**src/rtl/cpu_bus_pkg.sv**
```systemverilog
// Shared types and helpers for the RAM bus sequencer.
// Optional misalignment trap state is enabled by MEM_MISALIGN_TRAP_EN.
package cpu_bus_pkg;

    typedef enum logic [2:0] {
        ST_IDLE  = 3'd0,
        ST_RD    = 3'd1,
        ST_WR    = 3'd2,
`ifdef MEM_MISALIGN_TRAP_EN
        ST_FAULT = 3'd4,
`endif
        ST_DONE  = 3'd3
    } state_e;

    localparam logic [1:0] SIZE_BYTE  = 2'd0;
    localparam logic [1:0] SIZE_HALF  = 2'd1;
    localparam logic [1:0] SIZE_WORD  = 2'd2;
    localparam logic [1:0] SIZE_DWORD = 2'd3;

    localparam int unsigned CNT_W = 4;

    localparam logic ACK_PULSE   = 1'b1;
    localparam logic FAULT_PULSE = 1'b1;

    // Number of byte-offset bits inside one bus word.
    function automatic int unsigned lane_bits(input int unsigned xlen);
        return (xlen == 64) ? 3 : 2;
    endfunction

    // A dword access on a 32-bit bus collapses to a word access.
    function automatic logic [1:0] eff_size(input int unsigned xlen, input logic [1:0] size);
        return (xlen == 32 && size == SIZE_DWORD) ? SIZE_WORD : size;
    endfunction

endpackage

```
**src/rtl/lane_align.sv**
```systemverilog
// Lane extract with sign/zero extension, and lane insert for read-modify-write merges.
module lane_align
    import cpu_bus_pkg::*;
#(
    parameter int unsigned XLEN = 64
) (
    input  logic [XLEN-1:0]                 word,
    input  logic [lane_bits(XLEN)-1:0]      offset,
    input  logic [1:0]                      size,
    input  logic                            sign_ext,
    input  logic [XLEN-1:0]                 ins_data,
    output logic [XLEN-1:0]                 ext_data_c,
    output logic [XLEN-1:0]                 merge_data_c
);

    localparam int unsigned LB   = lane_bits(XLEN);
    localparam int unsigned SH_W = LB + 3;

    logic [1:0]      sz;
    logic [LB-1:0]   sz_mask;
    logic [LB-1:0]   off_al;
    logic [SH_W-1:0] shamt;
    logic [XLEN-1:0] shifted;
    logic [XLEN-1:0] mask;
    logic            sign_bit;

    // Offset bits below the access size are dropped, so lanes are always naturally aligned.
    always_comb begin
        sz       = eff_size(XLEN, size);
        sz_mask  = LB'((32'd1 << sz) - 32'd1);
        off_al   = offset & ~sz_mask;
        shamt    = {off_al, 3'b000};
        shifted  = word >> shamt;
        mask     = '1;
        sign_bit = shifted[XLEN-1];
        case (sz)
            SIZE_BYTE: begin
                mask     = XLEN'(8'hFF);
                sign_bit = shifted[7];
            end
            SIZE_HALF: begin
                mask     = XLEN'(16'hFFFF);
                sign_bit = shifted[15];
            end
            SIZE_WORD: begin
                mask     = XLEN'(32'hFFFF_FFFF);
                sign_bit = shifted[31];
            end
            default: begin
                mask     = '1;
                sign_bit = shifted[XLEN-1];
            end
        endcase
        ext_data_c = shifted & mask;
        if (sign_ext && sign_bit) begin
            ext_data_c = ext_data_c | ~mask;
        end
        merge_data_c = (word & ~(mask << shamt)) | ((ins_data & mask) << shamt);
    end

endmodule

```
**src/rtl/mem_bus_sequencer.sv**
```systemverilog
// Serialises instruction fetches and load/stores onto the single RAM bus.
// MEM_MISALIGN_TRAP_EN adds a mem_fault port and traps misaligned data accesses.
module mem_bus_sequencer
    import cpu_bus_pkg::*;
#(
    parameter int unsigned XLEN        = 64,
    parameter int unsigned ADDR_W      = 64,
    parameter int unsigned INSTR_W     = 32,
    parameter int unsigned WAIT_STATES = 1
) (
    input  logic               clk,
    input  logic               reset,
    input  logic               fetch_req,
    input  logic [ADDR_W-1:0]  fetch_addr,
    output logic               fetch_ack,
    output logic [INSTR_W-1:0] fetch_instr,
    input  logic               mem_req,
    input  logic               mem_we,
    input  logic [1:0]         mem_size,
    input  logic               mem_signed,
    input  logic [ADDR_W-1:0]  mem_addr,
    input  logic [XLEN-1:0]    mem_wdata,
    output logic               mem_ack,
    output logic [XLEN-1:0]    mem_rdata,
`ifdef MEM_MISALIGN_TRAP_EN
    output logic               mem_fault,
`endif
    output logic               busy,
    output logic [ADDR_W-1:0]  bus_addr,
    output logic [XLEN-1:0]    bus_wdata,
    output logic               bus_wdata_oe,
    input  logic [XLEN-1:0]    bus_rdata,
    output logic               ram_cs,
    output logic               ram_we,
    output logic               ram_oe
);

    localparam int unsigned    LB        = lane_bits(XLEN);
    localparam logic [CNT_W-1:0] CNT_LOAD = CNT_W'(WAIT_STATES);
    localparam logic [1:0]     FULL_SIZE = (XLEN == 64) ? SIZE_DWORD : SIZE_WORD;

    state_e             state_q, state_d;
    logic [CNT_W-1:0]   cnt_q, cnt_d;
    logic               is_fetch_q, is_fetch_d;
    logic               rmw_q, rmw_d;
    logic [1:0]         size_q, size_d;
    logic               sgn_q, sgn_d;
    logic [ADDR_W-1:0]  addr_q, addr_d;
    logic [XLEN-1:0]    wdata_q, wdata_d;

    logic               fetch_ack_q, fetch_ack_d;
    logic [INSTR_W-1:0] fetch_instr_q, fetch_instr_d;
    logic               mem_ack_q, mem_ack_d;
    logic [XLEN-1:0]    mem_rdata_q, mem_rdata_d;
    logic               busy_q, busy_d;
    logic [ADDR_W-1:0]  bus_addr_q, bus_addr_d;
    logic [XLEN-1:0]    bus_wdata_q, bus_wdata_d;
    logic               ram_cs_q, ram_cs_d;
    logic               ram_we_q, ram_we_d;
    logic               ram_oe_q, ram_oe_d;
`ifdef MEM_MISALIGN_TRAP_EN
    logic               mem_fault_q, mem_fault_d;
    logic               misaligned;
`endif

    logic [XLEN-1:0]    ext_data;
    logic [XLEN-1:0]    merge_data;

    lane_align #(
        .XLEN (XLEN)
    ) u_lane_align (
        .word         (bus_rdata),
        .offset       (addr_q[LB-1:0]),
        .size         (size_q),
        .sign_ext     (sgn_q),
        .ins_data     (wdata_q),
        .ext_data_c   (ext_data),
        .merge_data_c (merge_data)
    );

`ifdef MEM_MISALIGN_TRAP_EN
    // Any address bit below the access size, or a dword on a 32-bit bus, traps.
    always_comb begin
        misaligned = ((mem_addr[LB-1:0] & LB'((32'd1 << mem_size) - 32'd1)) != '0)
                   || (XLEN == 32 && mem_size == SIZE_DWORD);
    end
`endif

    always_ff @(posedge clk) begin
        if (reset) begin
            state_q       <= ST_IDLE;
            cnt_q         <= '0;
            is_fetch_q    <= 1'b0;
            rmw_q         <= 1'b0;
            size_q        <= '0;
            sgn_q         <= 1'b0;
            addr_q        <= '0;
            wdata_q       <= '0;
            fetch_ack_q   <= 1'b0;
            fetch_instr_q <= '0;
            mem_ack_q     <= 1'b0;
            mem_rdata_q   <= '0;
            busy_q        <= 1'b0;
            bus_addr_q    <= '0;
            bus_wdata_q   <= '0;
            ram_cs_q      <= 1'b0;
            ram_we_q      <= 1'b0;
            ram_oe_q      <= 1'b0;
`ifdef MEM_MISALIGN_TRAP_EN
            mem_fault_q   <= 1'b0;
`endif
        end else begin
            state_q       <= state_d;
            cnt_q         <= cnt_d;
            is_fetch_q    <= is_fetch_d;
            rmw_q         <= rmw_d;
            size_q        <= size_d;
            sgn_q         <= sgn_d;
            addr_q        <= addr_d;
            wdata_q       <= wdata_d;
            fetch_ack_q   <= fetch_ack_d;
            fetch_instr_q <= fetch_instr_d;
            mem_ack_q     <= mem_ack_d;
            mem_rdata_q   <= mem_rdata_d;
            busy_q        <= busy_d;
            bus_addr_q    <= bus_addr_d;
            bus_wdata_q   <= bus_wdata_d;
            ram_cs_q      <= ram_cs_d;
            ram_we_q      <= ram_we_d;
            ram_oe_q      <= ram_oe_d;
`ifdef MEM_MISALIGN_TRAP_EN
            mem_fault_q   <= mem_fault_d;
`endif
        end
    end

    // Next state; outputs are derived from the next state so they line up with it once registered.
    always_comb begin
        state_d       = state_q;
        cnt_d         = cnt_q;
        is_fetch_d    = is_fetch_q;
        rmw_d         = rmw_q;
        size_d        = size_q;
        sgn_d         = sgn_q;
        addr_d        = addr_q;
        wdata_d       = wdata_q;
        fetch_ack_d   = 1'b0;
        fetch_instr_d = fetch_instr_q;
        mem_ack_d     = 1'b0;
        mem_rdata_d   = mem_rdata_q;
        bus_wdata_d   = bus_wdata_q;
`ifdef MEM_MISALIGN_TRAP_EN
        mem_fault_d   = 1'b0;
`endif

        case (state_q)
            ST_IDLE: begin
                if (mem_req) begin
                    is_fetch_d = 1'b0;
                    rmw_d      = 1'b0;
                    size_d     = mem_size;
                    sgn_d      = mem_signed;
                    addr_d     = mem_addr;
                    wdata_d    = mem_wdata;
                    cnt_d      = CNT_LOAD;
`ifdef MEM_MISALIGN_TRAP_EN
                    if (misaligned) begin
                        state_d     = ST_FAULT;
                        mem_ack_d   = ACK_PULSE;
                        mem_fault_d = FAULT_PULSE;
                        mem_rdata_d = '0;
                    end else
`endif
                    if (!mem_we) begin
                        state_d = ST_RD;
                    end else if (eff_size(XLEN, mem_size) == FULL_SIZE) begin
                        state_d     = ST_WR;
                        bus_wdata_d = mem_wdata;
                    end else begin
                        state_d = ST_RD;
                        rmw_d   = 1'b1;
                    end
                end else if (fetch_req) begin
                    is_fetch_d = 1'b1;
                    rmw_d      = 1'b0;
                    size_d     = SIZE_WORD;
                    sgn_d      = 1'b0;
                    addr_d     = fetch_addr;
                    cnt_d      = CNT_LOAD;
                    state_d    = ST_RD;
                end
            end
            ST_RD: begin
                if (cnt_q != '0) begin
                    cnt_d = cnt_q - CNT_W'(1);
                end else if (rmw_q) begin
                    // The merge goes straight to WR so nothing can slip in between.
                    state_d     = ST_WR;
                    cnt_d       = CNT_LOAD;
                    bus_wdata_d = merge_data;
                end else begin
                    state_d = ST_DONE;
                    if (is_fetch_q) begin
                        fetch_ack_d   = ACK_PULSE;
                        fetch_instr_d = ext_data[INSTR_W-1:0];
                    end else begin
                        mem_ack_d   = ACK_PULSE;
                        mem_rdata_d = ext_data;
                    end
                end
            end
            ST_WR: begin
                if (cnt_q != '0) begin
                    cnt_d = cnt_q - CNT_W'(1);
                end else begin
                    state_d   = ST_DONE;
                    mem_ack_d = ACK_PULSE;
                end
            end
            ST_DONE: begin
                state_d = ST_IDLE;
            end
`ifdef MEM_MISALIGN_TRAP_EN
            ST_FAULT: begin
                state_d = ST_IDLE;
            end
`endif
            default: begin
                state_d = ST_IDLE;
            end
        endcase

        ram_cs_d   = (state_d == ST_RD) || (state_d == ST_WR);
        ram_oe_d   = (state_d == ST_RD);
        ram_we_d   = (state_d == ST_WR);
        busy_d     = (state_d != ST_IDLE);
        bus_addr_d = ram_cs_d ? {addr_d[ADDR_W-1:LB], LB'(0)} : '0;
        if (!ram_we_d) begin
            bus_wdata_d = '0;
        end
    end

    assign fetch_ack    = fetch_ack_q;
    assign fetch_instr  = fetch_instr_q;
    assign mem_ack      = mem_ack_q;
    assign mem_rdata    = mem_rdata_q;
    assign busy         = busy_q;
    assign bus_addr     = bus_addr_q;
    assign bus_wdata    = bus_wdata_q;
    assign bus_wdata_oe = ram_we_q;
    assign ram_cs       = ram_cs_q;
    assign ram_we       = ram_we_q;
    assign ram_oe       = ram_oe_q;
`ifdef MEM_MISALIGN_TRAP_EN
    assign mem_fault    = mem_fault_q;
`endif

endmodule
```
**config.mk**
```make
export PLATFORM = ihp-sg13g2
export DESIGN_NAME = mem_bus_sequencer
export DESIGN_NICKNAME = d
export VERILOG_FILES = /design/src/rtl/cpu_bus_pkg.sv /design/src/rtl/lane_align.sv /design/src/rtl/mem_bus_sequencer.sv
export SDC_FILE = /design/constraint.sdc
export NUM_CORES = 1
export LEC_CHECK = 0
export ABC_AREA = 1
export BUFFER_PORTS_ARGS = -buffer_cell sg13g2_buf_2
export CAP_MARGIN = 20
export CORE_ASPECT_RATIO = 1.1
export CORE_MARGIN = 35
export CORE_UTILIZATION = 40
export DETAILED_ROUTE_END_ITERATION = 6
export PLACE_DENSITY = 0.69
export SYNTH_ARGS = -nofsm -noshare
export SYNTH_HDL_FRONTEND = slang
export SYNTH_HIERARCHICAL = 1
export SYNTH_SLANG_ARGS = --single-unit
```
**constraint.sdc**
```tcl
create_clock -name clk -period 1.5 [get_ports clk]
set_input_delay 0.3 -clock clk [delete_from_list [all_inputs] [get_ports clk]]
set_output_delay 0.3 -clock clk [all_outputs]
set_load 0.01 [all_outputs]
```
==> summary.txt, run 1 <==
Setup path
  – CP startpoint: size_q[1]
  – CP Launch Type: register
  – CP Data Required Time: 1.66 ns
  – CP Cell Sequence: nor2_2 -> nand2_2 -> buf_8 -> buf_4 -> nor2_1 -> nor3_2 -> nor2b_1 -> nand2_2 -> nand2_2 -> nand3_1 -> nand3_1 -> buf_8 -> buf_16 -> nand2_2 -> o21ai_1 -> a21oi_1
  – Max FO, Critical Path: 7
  – Worst reg-to-reg setup slack: -0.26 ns
  – Slowest stage cell, crit path: dfrbpq_2
  – Setup crit end kind: register
  – Worst path most repeated cell: nand2_2
  – Crit Path Class: reg2reg
  – Critical Path AT: 1.92 ns
  – Crit-path max cell delay: 0.20 ns
  – R2r startpoint: size_q[1]

Power and ir drop
  – Sw frac: 29.8%
  – Pwr per Cell Area: 771 mW/mm^2
  – Switch Pwr: 11.3 mW
  – Power Total: 37.8 mW
  – Seq pwr share: 44.3%
  – Peak supply drop: 29.5 mV
  – Combinational Power Share: 33.2%
  – Internal power: 26.5 mW
  – Clock Power Share: 22.5%
  – Lkg Pwr: 2750 nW

Synth
  – Synth area leaders: dfrbpq_1 50%, a21oi_1 9.7%, nand2_1 8.4%
  – Seq/Total Area, Yosys: 50.1%
  – Post-Synthesis Cells: 2430
  – Synthesized area: 0.0358 mm^2
  – Post-synthesis register bit count: 366
  – Primary FF master, synth: dfrbpq_1
  – Yosys top cell by area: dfrbpq_1
  – Synth cell types: 28
  – Synth warnings: 4
  – Post-synth top cells: 414 x nand2_1, 383 x a21oi_1, 366 x dfrbpq_1
  – Most common cell in the synthesized netlist: nand2_1
  – Syn_area_per_cell: 14.7 um^2
  – Yosys top cell area share: 50.1%

Route
  – Final WL: 116000 um
  – Vias post-DR: 20.2k
  – WL/cell: 31.7 um
  – Drt first pass iters: 7
  – Vias/cell: 5.52
  – Antenna Nets Post-Route: 0
  – # DRC: 0
  – Iteration-0 DRC Markers: 1319

Run status
  – Outcome: finished, violations left
  – Violated checks: setup timing

Global route
  – All-Layer GR Usage: 10.6%
  – Vias in the first global route: 20.3k
  – First-pass GRT wire length: 161000 um
  – Initial antenna violation count: 0
  – GR Overflow Total: 0
  – Largest net degree at the start of global routing: 9

Final layout
  – P&R area growth vs syn: 37.1%
  – Fin nets: 3917
  – # diodes: 0
  – Fraction of layout cells with a size suffix above 1: 27.1%
  – Final cell count without fillers: 3654

Floorplan
  – Die Y: 384 um
  – Die ar.: 0.136 mm^2
  – Die Span X: 355 um
  – Rows: 82
  – Tap Count: 0
  – Initial Util: 40.5%
  – Core Footprint: 0.0884 mm^2
  – I/O pin cnt: 495

Timing
  – Max-fanout violation count: 0
  – Skew final: 0.0140 ns
  – Worst setup margin: -0.260 ns
  – Fin crit period: 1.76 ns
  – Fmax: 0.568 GHz
  – Fin. Hold Viols: 0
  – Period utilization: 117%
  – Final number of max-transition violations: 0
  – Endpoints failing setup: 143
  – Worst relative slew slack: 86.4%
  – RSZ-0062 raised after global routing: true
  – Worst Max-Slew Pin Slew: 0.341 ns

Clocking
  – CTS Sinks: 366
  – CTS root buf: buf_16
  – TritonCTS clock tree: done
  – H-tree Lvls: 3
  – TritonCTS Buffers: 55
  – Clock Tree Buf Depth: 3
  – Worst skew pair latency: 0.29 ns
  – Clk slew on worst S/H paths: 0.03 ns

Job
  – Maxcap violations: 0

Min path
  – Hold_sp: mem_wdata[40]
  – Hold Path Class: in2reg

Place
  – Final HPWL DP: 97900 um
  – Place WS: -0.181 ns
  – Placed insts: 3543
  – PortBufs: 491
  – GPL Wtd Cong: 0.617
per-stage QoR:
stage                     TNS [ns]  area, um^2  hold WS (ns)  util (%)
after floorplan                  0       38500         0.253         -
after global placement       -8.65       45100         0.271      51.0
after detailed placement    -14.32       45100         0.276      51.1
after CTS                    -6.45       48500         0.121      54.9
after global routing        -34.23       49100         0.133      55.5
final                       -16.73       49100         0.186      55.5
routing by layer:
metal	wire length (um)	up-vias	GRT usage, %	part of all wire (%)
Metal5	202	-	0.0423	0.17
Metal4	3830	24	0.162	3.3
Metal3	60700	595	20.3	52
Metal2	51100	9157	22.0	44
Metal1	-	10395	-	-
cells in the final DEF, fill, tap and decap left out, drive strengths merged:
master and instances:
and2 1, dfrbpq 366, nand4 3, nor3 4, inv 250, nand2 467, a21oi 385, nor2b 18
a22oi 39, nand2b 32, or2 1, a221oi 65, buf 1056, o21ai 287, tielo 3, tiehi 366
nand3 77, nor2 234
path summary, 6_finish.rpt:
kind / depth (start not counted) / endpoint
setup reg to reg: 16 / mem_rdata[47]
hold / removal: 3 / wdata_q[40]
hold reg to reg: 2 / cnt_q[3]
setup / recovery: 16 / mem_rdata[47]
logic make-up after synthesis:
| kind of cell | Yosys count | synth area share (%) |
|---|---|---|
| compound gates | 776 | 20.9 |
| buf+inv | 449 | 10.1 |
| flops | 366 | 50.1 |
| other cells | 2 | 0.0406 |
| simple gates | 837 | 18.9 |
power by group through the flow:
stage	clock, mW	combinational, mW	sequential, mW
final	8.50	12.6	16.8
after global routing	8.89	13.6	16.9
after CTS	8.54	12.0	16.8
after detailed placement	0	11.4	16.9
after global placement	0	11.3	16.8
after floorplan	0	6.31	16.9
worst max-delay path, delay by kind of cell, from the launching register on:
family                 cells  cell delay (ns)
AO/OA/AOI/OAI              2             0.21
buffers and inverters      4             0.39
flip-flops                 1             0.20
AND/OR/NAND/NOR           10             0.82
timing repair:
item	4_1_cts	5_1_grt
setup endpoints to repair	159	182
setup buffers	33	29
resized for setup	103	83
hold buffers	0	0
pin swaps	165	113
sequential cells by signal, summed over array words and instances, names as in the netlist:
signal,count
addr_q,64
bus_wdata,64
mem_rdata,64
wdata_q,64
bus_addr,61
fetch_instr,32
cnt_q,4
size_q,2
state_q,2
bus_wdata_oe,1
busy,1
fetch_ack,1
is_fetch_q,1
mem_ack,1
ram_cs,1
ram_oe,1
rmw_q,1
sgn_q,1
layout make-up:
class	count	area (um^2)
clock buffers	57	2590
clock inverters	1	7.26
fillers	5033	39300
inverters	249	1400
multi-input cells	1613	14800
flip-flops and latches	366	17900
tie cells	369	2680
repair buffers	999	9740
(Power assumes the default switching activity.)
==> run 2, diff against run 1 <==
Settings changed: CORE_ASPECT_RATIO 1.1 to not set, CORE_UTILIZATION 40 to 35, PLACE_DENSITY 0.69 to 0.62.
==> summary.txt, run 2 (synthesized netlist as in run 1, its figures left out) <==
Setup path
  – Critical path's top delay family: simple AND/OR/NAND/NOR gates
  – Crit-path max cell delay: 0.25 ns (+0.05 ns)
  – CP Launch Type: register
  – Critical path depth in cells: 13 (-3)
  – Reg2reg path depth: 13 (-3)
  – Crit Path Class: reg2reg
  – Max FO, Critical Path: 8 (+1)
  – Slowest stage cell, crit path: nand4_1
  – CP Buf/Inv Count: 3 (-1)
  – Setup crit end kind: register
  – CP Cell Sequence: nor2_2 -> nand2_2 -> buf_2 -> buf_8 -> buf_2 -> nand2_1 -> nand3_1 -> o21ai_1 -> nand2b_1 -> nand4_1 -> nand2_2 -> o21ai_1 -> a21oi_1
  – CP Data Required Time: 1.67 ns (about the same)
  – Critical Path AT: 1.89 ns (-0.03 ns)

Floorplan
  – I/O pin cnt: 495 (unchanged)
  – Core Footprint: 0.100 mm^2 (+13%)
  – Die ar.: 0.152 mm^2 (+11%)
  – Initial Util: 35.7% (-4.8 points)
  – Die Span X: 390 um (+9.7%)
  – Die Y: 390 um (+1.6%)
  – Tap Count: 0 (unchanged)
  – Rows: 83 (+1.2%)

Clocking
  – TritonCTS Buffers: 55 (unchanged)
  – Hold_buf cts: 0 (unchanged)
  – TritonCTS clock tree: done
  – Worst skew pair latency: 0.29 ns (about the same)
  – Clk slew on worst S/H paths: 0.03 ns (about the same)
  – CTS root buf: buf_16
  – CTS Sinks: 366 (unchanged)
  – Clock Tree Buf Depth: 3 (unchanged)
  – H-tree Lvls: 3 (unchanged)

Route
  – Vias/cell: 5.57 (+0.94%)
  – WL/cell: 33.3 um (+5.1%)
  – Antenna Nets Post-Route: 0 (unchanged)
  – Iteration-0 DRC Markers: 1276 (-3.3%)
  – # DRC: 0 (unchanged)
  – Vias post-DR: 20.4k (+1.2%)
  – Final WL: 122000 um (+5.4%)
  – Drt first pass iters: 5 (-2)

Timing
  – Fmax: 0.579 GHz (+1.8%)
  – Endpoints failing setup: 138 (-3.5%)
  – Period utilization: 115% (-2.1 points)
  – Final number of max-transition violations: 0 (unchanged)
  – Fin crit period: 1.73 ns (-0.0312 ns)
  – Max-fanout violation count: 0 (unchanged)
  – RSZ-0062 raised after global routing: true
  – Fin. Hold Viols: 0 (unchanged)
  – Worst relative slew slack: 88.2% (+1.8 points)
  – Worst Max-Slew Pin Slew: 0.295 ns (-0.0451 ns)
  – Skew final: 0.00593 ns (-0.00812 ns)
  – Worst setup margin: -0.229 ns (+0.0312 ns)

Global route
  – GR Overflow Total: 0 (unchanged)
  – Largest net degree at the start of global routing: 9 (unchanged)
  – Vias in the first global route: 20.5k (+0.99%)
  – All-Layer GR Usage: 9.99% (-0.61 points)
  – First-pass GRT wire length: 168000 um (+4.1%)
  – Initial antenna violation count: 0 (unchanged)

Final layout
  – # diodes: 0 (unchanged)
  – Area of the multi-input gates: 0.0150 mm^2 (+1.8%)
  – P&R area growth vs syn: 38.6%
  – Commonest cells after routing, fill and taps aside: 579 x buf_2, 371 x nand2_1, 366 x tiehi
  – Final cell count without fillers: 3663 (+0.25%)
  – Most common cell after layout, fill and taps aside: buf_2
  – Fin util: 49.5% (-6.1 points)
  – Register Area: 0.0179 mm^2 (about the same)
  – Fraction of layout cells with a size suffix above 1: 28.9% (+1.8 points)
  – Fin nets: 3926 (+0.23%)
  – Fill count: 6037 (+20%)
  – Fin area: 0.0496 mm^2 (+1.0%)

Power and ir drop
  – Lkg Pwr: 3450 nW (+25%)
  – Pwr per Cell Area: 769 mW/mm^2 (-0.21%)
  – Power Total: 38.1 mW (+0.83%)
  – Peak supply drop: 43.8 mV (+48%)

Min path
  – Worst hold path stage count: 3 (unchanged)
  – Hold Path Class: in2reg

Place
  – Placed insts: 3553 (+0.28%)
  – Final HPWL DP: 104000 um (+5.8%)
  – DP Area: 0.0451 mm^2 (about the same)
  – PortBufs: 491 (unchanged)
  – GPL Wtd Cong: 0.595 (-3.5%)

Run status
  – Outcome: finished, violations left
  – Violated checks: setup timing

Job
  – Maxcap violations: 0 (unchanged)
[run 2: worst min-delay path: cells and delay by family]
family,cells,cell delay (ns)
AOI/OAI and AO/OA,1,0.05
buffers and inverters,2,0.09
[run 2: cell type report]
| cell class | count | share of cell area [%] |
|---|---|---|
| Clock inverter | 1 | 0.0146 |
| Tie cell | 369 | 5.40 |
| Inverter | 249 | 2.80 |
| Clock buffer | 57 | 5.21 |
| Timing Repair Buffer | 1008 | 20.2 |
| Multi-Input combinational cell | 1613 | 30.3 |
| Sequential cell | 366 | 36.2 |
[run 2: final timing paths]
path              slack, ns          start              end
hold reg to reg        0.28       cnt_q[3]         cnt_q[3]
setup reg to reg      -0.23      size_q[1]  fetch_instr[10]
setup / recovery      -0.23      size_q[1]  fetch_instr[10]
hold / removal         0.18  mem_wdata[18]      wdata_q[18]
[run 2: metal layers]
layer | share of wire [%] | wire, um | GRT usage, % | vias to the layer above
Metal5 | 0.14 | 168 | 0.0155 | -
Metal1 | - | - | - | 10430
Metal3 | 45 | 54700 | 16.5 | 608
Metal2 | 51 | 62600 | 23.9 | 9357
Metal4 | 3.8 | 4600 | 0.242 | 16
[run 2: metrics by stage]
stage	setup slack, ns	setup TNS [ns]	hold WS [ns]
final	-0.229	-18.17	0.181
after global routing	-0.353	-36.48	0.113
after CTS	-0.129	-9.17	0.104
after detailed placement	-0.378	-26.95	0.279
after global placement	-0.214	-18.39	0.275
after floorplan	0.0159	0	0.253
[run 2: report_power, final]
part / total, mW / internal (mW) / switching, mW
clock: 8.53 / 5.53 / 3.00
sequential: 16.8 / 16.1 / 0.727
combinational: 12.8 / 5.04 / 7.73
total: 38.1 / 26.7 / 11.5
[run 2: timing repair]
action	CTS	global route
endpoints found under the setup margin	158	234
setup buffers	38	21
resized for setup	91	171
pin swaps	97	179
==> run 3, diff against run 2 <==
Settings changed: TNS_END_PERCENT set to 1.
==> summary.txt, run 3 (synthesized netlist as in run 1, its figures left out) <==
Run status
  – Outcome: finished, violations left
  – Violated checks: setup timing

Final layout
  – Fin util: 48.2% (-1.2 points)
  – Fin nets: 3898 (-0.71%)
  – Fin area: 0.0484 mm^2 (-2.4%)
  – P&R area growth vs syn: 35.2%
  – Most common cell after layout, fill and taps aside: buf_2
  – Commonest cells after routing, fill and taps aside: 588 x buf_2, 387 x nand2_1, 366 x tiehi
  – # diodes: 0 (unchanged)
  – Fraction of layout cells with a size suffix above 1: 25.6% (-3.2 points)
  – Final cell count without fillers: 3635 (-0.76%)

Timing
  – Setup_tns: -11.86 ns (+6.31 ns)
  – Fin. Hold Viols: 0 (unchanged)
  – Fin crit period: 1.69 ns (-0.0356 ns)
  – Period utilization: 113% (-2.4 points)
  – Final number of max-transition violations: 0 (unchanged)
  – Worst setup margin: -0.193 ns (+0.0356 ns)
  – Worst Max-Slew Pin Slew: 0.295 ns (-0.000783 ns)
  – Max-fanout violation count: 0 (unchanged)
  – Endpoints failing setup: 134 (-2.9%)
  – Worst relative slew slack: 88.2% (about the same)
  – Fmax: 0.591 GHz (+2.1%)
  – Skew final: 0.0133 ns (+0.00733 ns)
  – Hold WS: 0.178 ns (-0.00271 ns)
  – RSZ-0062 raised after global routing: true

Setup path
  – Slowest stage cell, crit path: nand4_1
  – Critical Path AT: 1.86 ns (-0.03 ns)
  – Max FO, Critical Path: 8 (unchanged)
  – CP Cell Sequence: nor2_2 -> nand2_2 -> buf_2 -> buf_8 -> buf_2 -> nand2_1 -> nand3_1 -> o21ai_1 -> nand2b_1 -> nand4_1 -> nand2_2 -> o21ai_1 -> a21oi_1
  – CP Launch Type: register
  – Setup crit end kind: register
  – Critical path's top delay family: simple AND/OR/NAND/NOR gates
  – CP Buf/Inv Count: 3 (unchanged)
  – Crit-path max cell delay: 0.22 ns (-0.03 ns)
  – CP Data Required Time: 1.66 ns (about the same)
  – Crit Path Class: reg2reg

Power and ir drop
  – Lkg Pwr: 3490 nW (+1.3%)
  – Power Total: 37.4 mW (-1.9%)
  – Peak supply drop: 42.8 mV (-2.3%)
  – Pwr per Cell Area: 773 mW/mm^2 (+0.51%)

Floorplan
  – Die Y: 390 um (unchanged)
  – I/O pin cnt: 495 (unchanged)
  – Tap Count: 0 (unchanged)
  – Die Span X: 390 um (unchanged)
  – Die ar.: 0.152 mm^2 (unchanged)
  – Core Footprint: 0.100 mm^2 (unchanged)
  – Rows: 83 (unchanged)
  – Initial Util: 35.7% (unchanged)

Clocking
  – Clk slew on worst S/H paths: 0.03 ns (about the same)
  – Hold_buf cts: 0 (unchanged)
  – TritonCTS clock tree: done
  – Worst skew pair latency: 0.29 ns (about the same)
  – CTS Sinks: 366 (unchanged)
  – CTS root buf: buf_16
  – TritonCTS Buffers: 55 (unchanged)
  – H-tree Lvls: 3 (unchanged)
  – Clock Tree Buf Depth: 3 (unchanged)

Global route
  – First-pass GRT wire length: 167000 um (-0.26%)
  – GRT Max-Usage Layer: Metal2
  – Vias in the first global route: 20.4k (-0.26%)
  – Largest net degree at the start of global routing: 9 (unchanged)
  – Metal4 Use GR: 0.258% (+0.016 points)
  – Metal3 usage: 16.5% (-0.061 points)
  – Metal2 usage: 23.9% (-0.024 points)
  – GR Overflow Total: 0 (unchanged)
  – Initial antenna violation count: 0 (unchanged)
  – All-Layer GR Usage: 9.97% (-0.023 points)

Route
  – Wl on Metal2: 61900 um (-0.98%)
  – Iteration-0 DRC Markers: 1262 (-1.1%)
  – Vias/cell: 5.54 (-0.59%)
  – Vias post-DR: 20.1k (-1.3%)
  – WL Metal3: 54500 um (-0.45%)
  – Routed length on Metal4: 4480 um (-2.6%)
  – # DRC: 0 (unchanged)
  – Drt first pass iters: 5 (unchanged)
  – Final WL: 121000 um (-0.87%)
  – Antenna Nets Post-Route: 0 (unchanged)
  – WL/cell: 33.3 um (-0.10%)

Place
  – PortBufs: 491 (unchanged)
  – Placed insts: 3553 (unchanged)
  – DP Area: 0.0451 mm^2 (unchanged)
  – Place WS: -0.378 ns (unchanged)
  – GPL Wtd Cong: 0.595 (unchanged)
  – Final HPWL DP: 104000 um (unchanged)

Min path
  – Hold Path Class: in2reg

Job
  – Maxcap violations: 0 (unchanged)
-- run 3: timing repair --
item,in CTS,in global routing
endpoints found under the setup margin,158,233
pin swaps,55,33
gates resized for setup,62,49
setup buffers,24,2
-- run 3: power breakdown --
part           switching, mW  total [mW]  internal, mW
registers              0.721        16.8          16.1
clock network           2.99        8.52          5.53
logic                   7.44        12.0          4.59
total                   11.2        37.4          26.2
-- run 3: worst reg2reg max path, stage delays in order, from the launching register on --
cell and delay, ns:
dfrbpq_2 0.21, nor2_2 0.09, nand2_2 0.10, buf_2 0.12
buf_8 0.09, buf_2 0.11, nand2_1 0.05, nand3_1 0.12
o21ai_1 0.11, nand2b_1 0.12, nand4_1 0.22, nand2_2 0.09
o21ai_1 0.08, a21oi_1 0.07
-- run 3: worst paths after layout --
kind | from | to | cells after the start | slack (ns)
max | size_q[1] | fetch_instr[10] | 13 | -0.19
min | mem_wdata[18] | wdata_q[18] | 3 | 0.18
max reg2reg | size_q[1] | fetch_instr[10] | 13 | -0.19
min reg2reg | cnt_q[3] | cnt_q[3] | 2 | 0.28
-- run 3: cell type report --
cell class | instances | area (um^2)
sequential | 366 | 17900
multi-input combinational | 1613 | 14500
timing repair buffer | 980 | 9340
inverter | 249 | 1390
clock inverter | 1 | 7.26
fill | 6136 | 51900
clock buffer | 57 | 2590
tie | 369 | 2680
-- run 3: layer usage --
metal,vias up,share of wire (%)
Metal3,561,45
Metal5,-,0.074
Metal4,12,3.7
Metal1,10367,-
Metal2,9196,51
